==> src/rtl/pa_dispatch_pkg.sv <==
// Shared dispatch definitions: functional-unit type codes, instruction field widths,
// the issue-scheduler state encoding and the packed instruction record.
package pa_dispatch_pkg;

  localparam int FTYPE_W   = 2;
  localparam int OPCODE_W  = 7;
  localparam int WBADDR_W  = 5;
  localparam int OPERAND_W = 16;

  localparam logic [FTYPE_W-1:0] FT_ARITH  = 2'd0;
  localparam logic [FTYPE_W-1:0] FT_LS     = 2'd1;
  localparam logic [FTYPE_W-1:0] FT_BRANCH = 2'd2;
  localparam logic [FTYPE_W-1:0] FT_REG    = 2'd3;

  typedef enum logic {
    RUN   = 1'b0,
    DRAIN = 1'b1
  } sched_state_t;

  typedef struct packed {
    logic [FTYPE_W-1:0]   ftype;
    logic                 is_wb;
    logic [WBADDR_W-1:0]  wb_addr;
    logic [OPCODE_W-1:0]  opcode;
    logic [OPERAND_W-1:0] p_operand;
    logic [OPERAND_W-1:0] s_operand;
  } instr_t;

  // Branch and reg-stack units exist once and are only reachable from lane A.
  function automatic logic is_shared(input logic [FTYPE_W-1:0] ft);
    return (ft == FT_BRANCH) || (ft == FT_REG);
  endfunction

endpackage

==> src/rtl/issue_slot_reg.sv <==
// Load-enabled register holding one instruction record; used for the hold slot
// and for both registered issue lanes.
module issue_slot_reg
  import pa_dispatch_pkg::*;
(
  input  logic   i_clk,
  input  logic   i_rst,
  input  logic   i_load,
  input  instr_t i_d,
  output instr_t o_q
);

  instr_t r_q;

  always_ff @(posedge i_clk) begin
    if (i_rst)       r_q <= '0;
    else if (i_load) r_q <= i_d;
  end

  assign o_q = r_q;

endmodule

==> src/rtl/issue_scheduler.sv <==
// Two-wide issue scheduler: steers or serialises B-lane shared-unit ops onto lane A,
// serialises same-bundle WAW pairs and inserts bubbles while the lane-A target unit is busy.
module issue_scheduler
  import pa_dispatch_pkg::*;
#(
  parameter int COUNT_WIDTH = 16
) (
  input  logic                   clock_i,
  input  logic                   reset_i,
  input  logic                   enableA_i,
  input  logic                   enableB_i,
  input  logic [FTYPE_W-1:0]     functionalTypeA_i,
  input  logic [FTYPE_W-1:0]     functionalTypeB_i,
  input  logic                   isWbA_i,
  input  logic                   isWbB_i,
  input  logic [WBADDR_W-1:0]    wbAddressA_i,
  input  logic [WBADDR_W-1:0]    wbAddressB_i,
  input  logic [OPCODE_W-1:0]    opCodeA_i,
  input  logic [OPCODE_W-1:0]    opCodeB_i,
  input  logic [OPERAND_W-1:0]   pOperandA_i,
  input  logic [OPERAND_W-1:0]   sOperandA_i,
  input  logic [OPERAND_W-1:0]   pOperandB_i,
  input  logic [OPERAND_W-1:0]   sOperandB_i,
  input  logic                   branchBusy_i,
  input  logic                   regBusy_i,
  output logic                   stall_o,
  output logic                   enableA_o,
  output logic                   enableB_o,
  output logic [FTYPE_W-1:0]     functionalTypeA_o,
  output logic [FTYPE_W-1:0]     functionalTypeB_o,
  output logic                   isWbA_o,
  output logic                   isWbB_o,
  output logic [WBADDR_W-1:0]    wbAddressA_o,
  output logic [WBADDR_W-1:0]    wbAddressB_o,
  output logic [OPCODE_W-1:0]    opCodeA_o,
  output logic [OPCODE_W-1:0]    opCodeB_o,
  output logic [OPERAND_W-1:0]   pOperandA_o,
  output logic [OPERAND_W-1:0]   sOperandA_o,
  output logic [OPERAND_W-1:0]   pOperandB_o,
  output logic [OPERAND_W-1:0]   sOperandB_o,
  output logic [COUNT_WIDTH-1:0] splitCount_o,
  output logic [COUNT_WIDTH-1:0] stallCount_o
);

  function automatic logic unit_busy(input instr_t ins, input logic br_busy, input logic rg_busy);
    return ((ins.ftype == FT_BRANCH) && br_busy) || ((ins.ftype == FT_REG) && rg_busy);
  endfunction

  function automatic logic [COUNT_WIDTH-1:0] sat_inc(input logic [COUNT_WIDTH-1:0] v);
    return (&v) ? v : v + 1'b1;
  endfunction

  sched_state_t            r_state, w_next_state;
  logic                    r_enA, r_enB;
  logic [COUNT_WIDTH-1:0]  r_split_cnt, r_stall_cnt;
  instr_t                  w_instA, w_instB, w_held, w_laneA, w_laneB, r_outA, r_outB;
  logic                    w_enA_n, w_enB_n, w_load_hold, w_split, w_bubble, w_stall;
  logic                    w_steer, w_conflict, w_cand_en;
  instr_t                  w_cand;

  assign w_instA = '{ftype: functionalTypeA_i, is_wb: isWbA_i, wb_addr: wbAddressA_i,
                     opcode: opCodeA_i, p_operand: pOperandA_i, s_operand: sOperandA_i};
  assign w_instB = '{ftype: functionalTypeB_i, is_wb: isWbB_i, wb_addr: wbAddressB_i,
                     opcode: opCodeB_i, p_operand: pOperandB_i, s_operand: sOperandB_i};

  assign w_steer    = !enableA_i && enableB_i && is_shared(functionalTypeB_i);
  assign w_conflict = enableA_i && enableB_i &&
                      (is_shared(functionalTypeB_i) ||
                       (isWbA_i && isWbB_i && (wbAddressA_i == wbAddressB_i)));
  assign w_cand     = w_steer ? w_instB : w_instA;
  assign w_cand_en  = enableA_i || w_steer;

  always_comb begin
    w_next_state = r_state;
    w_laneA      = w_instA;
    w_laneB      = w_instB;
    w_enA_n      = 1'b0;
    w_enB_n      = 1'b0;
    w_load_hold  = 1'b0;
    w_split      = 1'b0;
    w_bubble     = 1'b0;
    w_stall      = 1'b0;
    case (r_state)
      RUN: begin
        if (w_cand_en && unit_busy(w_cand, branchBusy_i, regBusy_i)) begin
          w_laneA  = w_cand;
          w_bubble = 1'b1;
          w_stall  = 1'b1;
        end else if (w_steer) begin
          w_laneA = w_instB;
          w_enA_n = 1'b1;
        end else if (w_conflict) begin
          // B is parked in the hold slot, so decode is free to move on this cycle.
          w_enA_n      = 1'b1;
          w_load_hold  = 1'b1;
          w_split      = 1'b1;
          w_next_state = DRAIN;
        end else begin
          w_enA_n = enableA_i;
          w_enB_n = enableB_i;
        end
      end
      DRAIN: begin
        w_stall = 1'b1;
        w_laneA = w_held;
        if (unit_busy(w_held, branchBusy_i, regBusy_i)) begin
          w_bubble = 1'b1;
        end else begin
          w_enA_n      = 1'b1;
          w_next_state = RUN;
        end
      end
      default: w_next_state = RUN;
    endcase
  end

  always_ff @(posedge clock_i) begin
    if (reset_i) begin
      r_state     <= RUN;
      r_enA       <= 1'b0;
      r_enB       <= 1'b0;
      r_split_cnt <= '0;
      r_stall_cnt <= '0;
    end else begin
      r_state <= w_next_state;
      r_enA   <= w_enA_n;
      r_enB   <= w_enB_n;
      if (w_split)  r_split_cnt <= sat_inc(r_split_cnt);
      if (w_bubble) r_stall_cnt <= sat_inc(r_stall_cnt);
    end
  end

  issue_slot_reg u_hold (
    .i_clk(clock_i), .i_rst(reset_i), .i_load(w_load_hold), .i_d(w_instB), .o_q(w_held)
  );
  issue_slot_reg u_lane_a (
    .i_clk(clock_i), .i_rst(reset_i), .i_load(1'b1), .i_d(w_laneA), .o_q(r_outA)
  );
  issue_slot_reg u_lane_b (
    .i_clk(clock_i), .i_rst(reset_i), .i_load(1'b1), .i_d(w_laneB), .o_q(r_outB)
  );

  // Reset forces stall low even if the bundle was being held at the time.
  assign stall_o           = w_stall && !reset_i;
  assign enableA_o         = r_enA;
  assign enableB_o         = r_enB;
  assign functionalTypeA_o = r_outA.ftype;
  assign functionalTypeB_o = r_outB.ftype;
  assign isWbA_o           = r_outA.is_wb;
  assign isWbB_o           = r_outB.is_wb;
  assign wbAddressA_o      = r_outA.wb_addr;
  assign wbAddressB_o      = r_outB.wb_addr;
  assign opCodeA_o         = r_outA.opcode;
  assign opCodeB_o         = r_outB.opcode;
  assign pOperandA_o       = r_outA.p_operand;
  assign sOperandA_o       = r_outA.s_operand;
  assign pOperandB_o       = r_outB.p_operand;
  assign sOperandB_o       = r_outB.s_operand;
  assign splitCount_o      = r_split_cnt;
  assign stallCount_o      = r_stall_cnt;

endmodule

==> config.mk <==
export PLATFORM = ihp-sg13g2
export DESIGN_NAME = issue_scheduler
export DESIGN_NICKNAME = d
export VERILOG_FILES = /design/src/rtl/pa_dispatch_pkg.sv /design/src/rtl/issue_slot_reg.sv /design/src/rtl/issue_scheduler.sv
export SDC_FILE = /design/constraint.sdc
export NUM_CORES = 1
export LEC_CHECK = 0
export BUFFER_PORTS_ARGS = -buffer_cell sg13g2_buf_2
export CAP_MARGIN = 20
export CORE_ASPECT_RATIO = 0.5
export CORE_MARGIN = 30
export CORE_UTILIZATION = 54
export DETAILED_ROUTE_END_ITERATION = 16
export PLACE_DENSITY = 0.82
export SLEW_MARGIN = 10
export SYNTH_ARGS = -nofsm -noshare
export SYNTH_HDL_FRONTEND = slang
export SYNTH_SLANG_ARGS = --single-unit
export TNS_END_PERCENT = 100
==> constraint.sdc <==
create_clock -name clock_i -period 1.51 [get_ports clock_i]
set_clock_uncertainty 0.2 [all_clocks]
set_input_delay 0 -clock clock_i [delete_from_list [all_inputs] [get_ports clock_i]]
set_output_delay 0 -clock clock_i [all_outputs]
set_load 0.02 [all_outputs]
==> results.ini, run 1 <==
[sta]
finalWorstSetupSlack_ps=-26.14
hold_violations=0
finalSetupTns_ps=-26.14
tightest_slew_ps=247.2
drv_fanout=1
final-setup-viol-count=1
slew_violations=0
fin_crit_sh_pct=101.7
fmax_mhz=651.0
whs_ps=37.68
period_needed_ps=1536
relSlewSlack_pct=90.14

[floorplanning]
taps=0
io-pin-count=229
die_x_um=295.9
die_h_um=178.0
dieArea_um2=52660
core_um2=27620
initial_core_util_pct=54.42
placementRows=31

[global_route]
grt_pass1_wl_um=64760
antenna_found_initial=0
overflow=0
first_global_vias=8169
grt_usage_pct=10.71
grt_start_max_net_pins=17

[clocking]
cts_buffers=49
cts_sinks=176
cts-root-buf=buf_8
clkLatencyLatePin_ps=360
cts_max_path_buffers=3
cts_tree=built
cts.clk_slew.worst_paths_ps=30
ctsHtreeMaxLevel=5

[setup_path]
cp.buffers_inverters=4
reg2regPathDepth=6
r2r_slack_ps=-20
slowest_stage=dlygate4sd3_1
critPathMaxFanout=6
critPathTopFamily=buffers and inverters
r2r_end=splitCount_o[8]
worst_r2r_startpoint=r_state
end_kind=flip-flop
crit_path_max_incr_delay_ps=360
critPathKind=input port to flip-flop
cp.arrival_ps=1570
critical_path_cell_count=9
critPathLaunchType=input port
crit_chain=dlygate4sd3_1 > buf_2 > mux2_1 > a21oi_2 > buf_2 > nand2_1 > buf_1 > nor4_1 > mux2_1
cp.required_ps=1550

[final_layout]
fillers=851
drive_gt1_share_pct=21.69
layout_common_cells=buf_2 (250), tiehi (176), dfrbpq_1 (175)
layout_commonest_cell=buf_2
antenna_cells=0
syn_to_final_growth_pct=53.63
finalNetCount=1534

[power]
p_comb_share_pct=9.4
intPower_mw=10.33
switching_power_mw=2.211
vdd_drop_max_mv=8.180
clkPwrFrac_pct=38.1
swShare_pct=17.63
p_leak_nw=521.0
pwr-share-seq_pct=52.5
power_density_nw_per_um2=543.2

[synth]
ys_types=31
synth_flop_cell=dfrbpq_1
synth_top_area_cell=dfrbpq_1
synthCells=766
yosysTopAreaCellShare_pct=57.37
syn-cell-area_um2=15030
ys_top_cells_by_area=dfrbpq_1 (57%), mux2_1 (14%), nor2b_1 (6.6%)
synth-seq-cells=176
avgSynthCellArea_um2=19.62
ys.warnings.count=1
ys_seq_area_share_pct=57.37

[route]
drc=0
via_per_inst=5.685
first_pass_iters=5
wire_per_inst_um=30.64
vias=8232
totalWireLength_um=44370
antenna_left=0
first_iter_violations=708

[place]
port_buffers=228
gp_congestion=0.5190
dp_hpwl_um=27200

[hold_path]
hold_start=sOperandB_i[8]
hold_class=input port to flip-flop
hold_path_depth=3
hold_path_end=u_lane_b.o_q[8]

[run]
drv_cap=0

[status]
status=finished, violations left
violations=max-fanout violations, negative setup slack

==> layer usage <==
layer / routed length (µm) / global-route usage, % / up-vias
Metal1: - / - / 3895
Metal2: 27780 / 33.01 / 3896
Metal3: 12810 / 11.20 / 441
Metal4: 3772 / 1.561 / 0
Metal5: 0 / 0 / -
==> worst max path at each step <==
stage | from | end | slack, ps
after global routing | functionalTypeA_i[0] | splitCount_o[8] | -90
after global placement | splitCount_o[4] | splitCount_o[5] | 80
after CTS | splitCount_o[4] | splitCount_o[6] | 7
after floorplan | stallCount_o[0] | stallCount_o[12] | 90
final | functionalTypeA_i[0] | splitCount_o[8] | -30
after detailed placement | splitCount_o[4] | splitCount_o[6] | 10
==> synthesized netlist by cell type (3+ instances only) <==
cell and instances:
buf_1 38, o21ai_1 50, a21oi_1 13, and3_1 4
a221oi_1 5, buf_2 10, inv_1 15, nor4_1 3
nand4_1 13, xor2_1 5, and2_1 10, a21o_1 7
and4_1 7, nor2b_1 109, mux2_1 116, nand2b_1 48
buf_8 3, nor3_1 11, nand3_1 19, buf_4 6
or4_1 3, nor2_1 76, nand2_1 12, dfrbpq_1 176
==> power by group through the flow <==
stage / combinational (mW) / sequential (mW) / clock [mW]
2_1_floorplan: 0.398 / 6.71 / 0
3_3_place_gp: 0.817 / 6.62 / 0
3_5_place_dp: 0.835 / 6.63 / 0
4_1_cts: 1.11 / 6.57 / 4.74
5_1_grt: 1.26 / 6.59 / 5.00
6_report: 1.18 / 6.58 / 4.78
==> worst register-to-register path, delay by kind of cell (launching register included) <==
family	cells	stage delay, ps
AND/OR/NAND/NOR	2	340
AO/OA/AOI/OAI	1	120
buffers and inverters	2	280
flip-flops	1	240
multiplexers	1	220
==> per-stage QoR <==
| stage | instances | setup slack [ps] | instance area, µm² | utilization [%] | total power [mW] |
|---|---|---|---|---|---|
| after detailed placement | 1203 | 13.73 | 18610 | 67.39 | 7.461 |
| after floorplan | 941 | 87.85 | 16300 | - | 7.113 |
| final | 1448 | -26.14 | 23090 | 83.60 | 12.54 |
| after CTS | 1436 | 7.015 | 22940 | 83.08 | 12.42 |
| after global placement | 1203 | 78.66 | 18610 | 67.39 | 7.439 |
| after global routing | 1448 | -94.22 | 23090 | 83.60 | 12.85 |
==> kinds of logic (layout without fill, tap and decap cells) <==
group | count (synthesis) | in the layout | synth area share (%)
buf+inv | 72 | 579 | 4.032
other cells | 1 | 176 | 0.04829
xor+xnor | 6 | 6 | 0.5795
flops | 176 | 176 | 57.37
mux | 116 | 116 | 14.00
compound gates | 77 | 77 | 5.046
simple gates | 318 | 318 | 18.92
==> registers in the layout, summed over array words and instances, names as in the netlist <==
| register | cells |
|---|---|
| enableB_o | 1 |
| splitCount_o | 16 |
| u_lane_a.o_q | 47 |
| r_state | 1 |
| u_hold.o_q | 47 |
| u_lane_b.o_q | 47 |
| stallCount_o | 16 |
| enableA_o | 1 |
==> what timing repair did <==
| action | CTS | global route |
|---|---|---|
| endpoints found under the hold margin | 152 | 0 |
| resized for setup | 0 | 14 |
| hold buffers | 168 | 0 |
| setup buffers | 0 | 12 |
| setup endpoints to repair | 0 | 71 |
==> area by class of cell <==
cell class,count,area (µm²),share of cell area (%)
multi-input cells,517,5812,25.17
clock inverters,16,87.09,0.3772
repair buffers,499,5703,24.70
inverters,15,81.65,0.3536
clock buffers,49,1504,6.515
tie cells,176,1277,5.532
flip-flops and latches,176,8624,37.35
Note: power is estimated with default switching activity, not from simulation.
==> run 2, diff against run 1 <==
--- a/config.mk
+++ b/config.mk
@@ -10,3 +10,3 @@
 export CORE_ASPECT_RATIO = 0.5
-export CORE_MARGIN = 30
+export CORE_MARGIN = 25
 export CORE_UTILIZATION = 54
==> constraint.sdc (replaced) <==
create_clock -name clock_i -period 1.51 [get_ports clock_i]
set_clock_uncertainty 0.2 [all_clocks]
set_input_delay 0.151 -clock clock_i [delete_from_list [all_inputs] [get_ports clock_i]]
set_output_delay 0.151 -clock clock_i [all_outputs]
set_load 0.02 [all_outputs]
==> run 2 against run 1 <==
Effect of this change:
- the run ends with max-fanout violations unresolved
- utilization decreased by 0.13 points
- wire length decreased by 8.6%
- sequential share of layout area increased by 1.4 points
- global-route usage about the same
- critical path type unchanged
- sequential power about the same
- final cell count decreased by 3.7%
- first-iteration DRC count decreased by 3.4%
- register-to-register slack improved by 40 ps
- non-clock buffer count decreased by 54
- clock power about the same
- largest cell class unchanged
- flip-flop and latch count unchanged
==> results.ini, run 2 (synthesis results as in run 1) <==
[sta]
drv_fanout=1
fin_crit_sh_pct=99.28
tightest_slew_ps=259.8
finalSetupTns_ps=0
final-setup-viol-count=0
fmax_mhz=667.0
period_needed_ps=1499
slew_violations=0
hold_violations=0
relSlewSlack_pct=89.64

[setup_path]
critPathMaxFanout=5
end_kind=flip-flop
critPathKind=input port to flip-flop
crit_path_max_incr_delay_ps=370
crit_chain=dlygate4sd3_1 > buf_2 > xor2_1 > nor2_2 > a22oi_1 > buf_4 > buf_4 > nor3_1 > mux2_1
cp.required_ps=1550
slowest_stage=dlygate4sd3_1
cp.arrival_ps=1540
critPathLaunchType=input port
cpMostUsedCell=buf_4
critical_path_cell_count=9
critPathTopFamily=buffers and inverters
cp.buffers_inverters=4
reg2regPathDepth=7

[final_layout]
layout_common_cells=buf_2 (238), dfrbpq_1 (176), tiehi (176)
syn_to_final_growth_pct=48.15
finalNetCount=1480
stdcell_count=1394
drive_gt1_share_pct=22.88
antenna_cells=0
layout_commonest_cell=buf_2

[place]
gp_congestion=0.5157
port_buffers=228
dp_hpwl_um=26540
dp.cells=1218

[clocking]
cts.clk_slew.worst_paths_ps=30
clkLatencyLatePin_ps=370
cts_buffers=49
cts_sinks=176
ctsHtreeMaxLevel=5
cts_max_path_buffers=3
cts-root-buf=buf_8
cts_tree=built

[route]
via_per_inst=5.551
first_iter_violations=684
first_pass_iters=4
drc=0
totalWireLength_um=40570
wirelength_metal2_um=25200
wl_metal3_um=12540
wl_metal4_um=2836
vias=7738
antenna_left=0
wire_per_inst_um=29.11

[floorplanning]
placementRows=30
core_um2=26670
initial_core_util_pct=56.35
taps=0
io-pin-count=229
dieArea_um2=48030
die_h_um=168.0
die_x_um=285.9

[global_route]
grt_start_max_net_pins=17
overflow=0
grt_pass1_wl_um=59360
grt_usage_pct=10.76
antenna_found_initial=0
first_global_vias=7599

[status]
violations=max-fanout violations
status=finished, violations left

[hold_path]
hold_class=input port to flip-flop
hold_path_depth=4

[power]
vdd_drop_max_mv=7.456
total_power_mw=12.45
power_density_nw_per_um2=559.2
p_leak_nw=496.5

[run]
drv_cap=0

## run 2: worst register-to-register path: stages, from the launching register on
cell and delay, ps:
dfrbpq_1 280, nand4_1 220, nor4_2 220, buf_1 120
buf_1 80, o21ai_1 60, a21oi_1 80, and2_1 100
## run 2: final cells by class
cell class	instances	area [µm²]
flip-flops and latches	176	8622
fillers	844	4407
inverters	15	81.65
clock inverters	16	87.09
tie cells	176	1277
repair buffers	445	4855
clock buffers	49	1504
multi-input cells	517	5837
## run 2: power by group
part / internal [mW] / switching [mW] / total (mW)
logic: 0.555 / 0.527 / 1.08
clock network: 3.17 / 1.61 / 4.78
registers: 6.53 / 0.0514 / 6.59
## run 2: through the flow
stage	cell area [µm²]	worst slack, ps	hold slack (ps)	utilization (%)
final	22260	10.85	87.95	83.48
after global routing	22260	-54.72	90.21	83.48
after CTS	22100	21.66	47.79	82.86
after detailed placement	18840	-86.16	128.8	70.62
after global placement	18840	-12.41	110.5	70.62
after floorplan	16300	87.85	50.26	-
## run 2: repair_timing
item / in CTS / in global routing
setup buffers: 1 / 12
pin swaps: 0 / 6
hold endpoints to repair: 144 / 1
cloned: 0 / 0
hold buffers: 102 / 1
resized for setup: 0 / 20
endpoints found under the setup margin: 1 / 71
## run 2: final timing paths
| kind | from | to | slack, ps |
|---|---|---|---|
| setup reg to reg | splitCount_o[7] | splitCount_o[14] | 20 |
| hold / removal | wbAddressA_i[1] | u_lane_a.o_q[40] | 90 |
| hold reg to reg | u_hold.o_q[21] | u_lane_a.o_q[21] | 150 |
| setup / recovery | wbAddressB_i[3] | splitCount_o[1] | 10 |
## run 2: per-layer routing
metal | share of wire [%] | global-route usage [%]
Metal2 | 62 | 32.47
Metal4 | 7.0 | 1.171
Metal3 | 31 | 11.76
Metal5 | 0 | 0
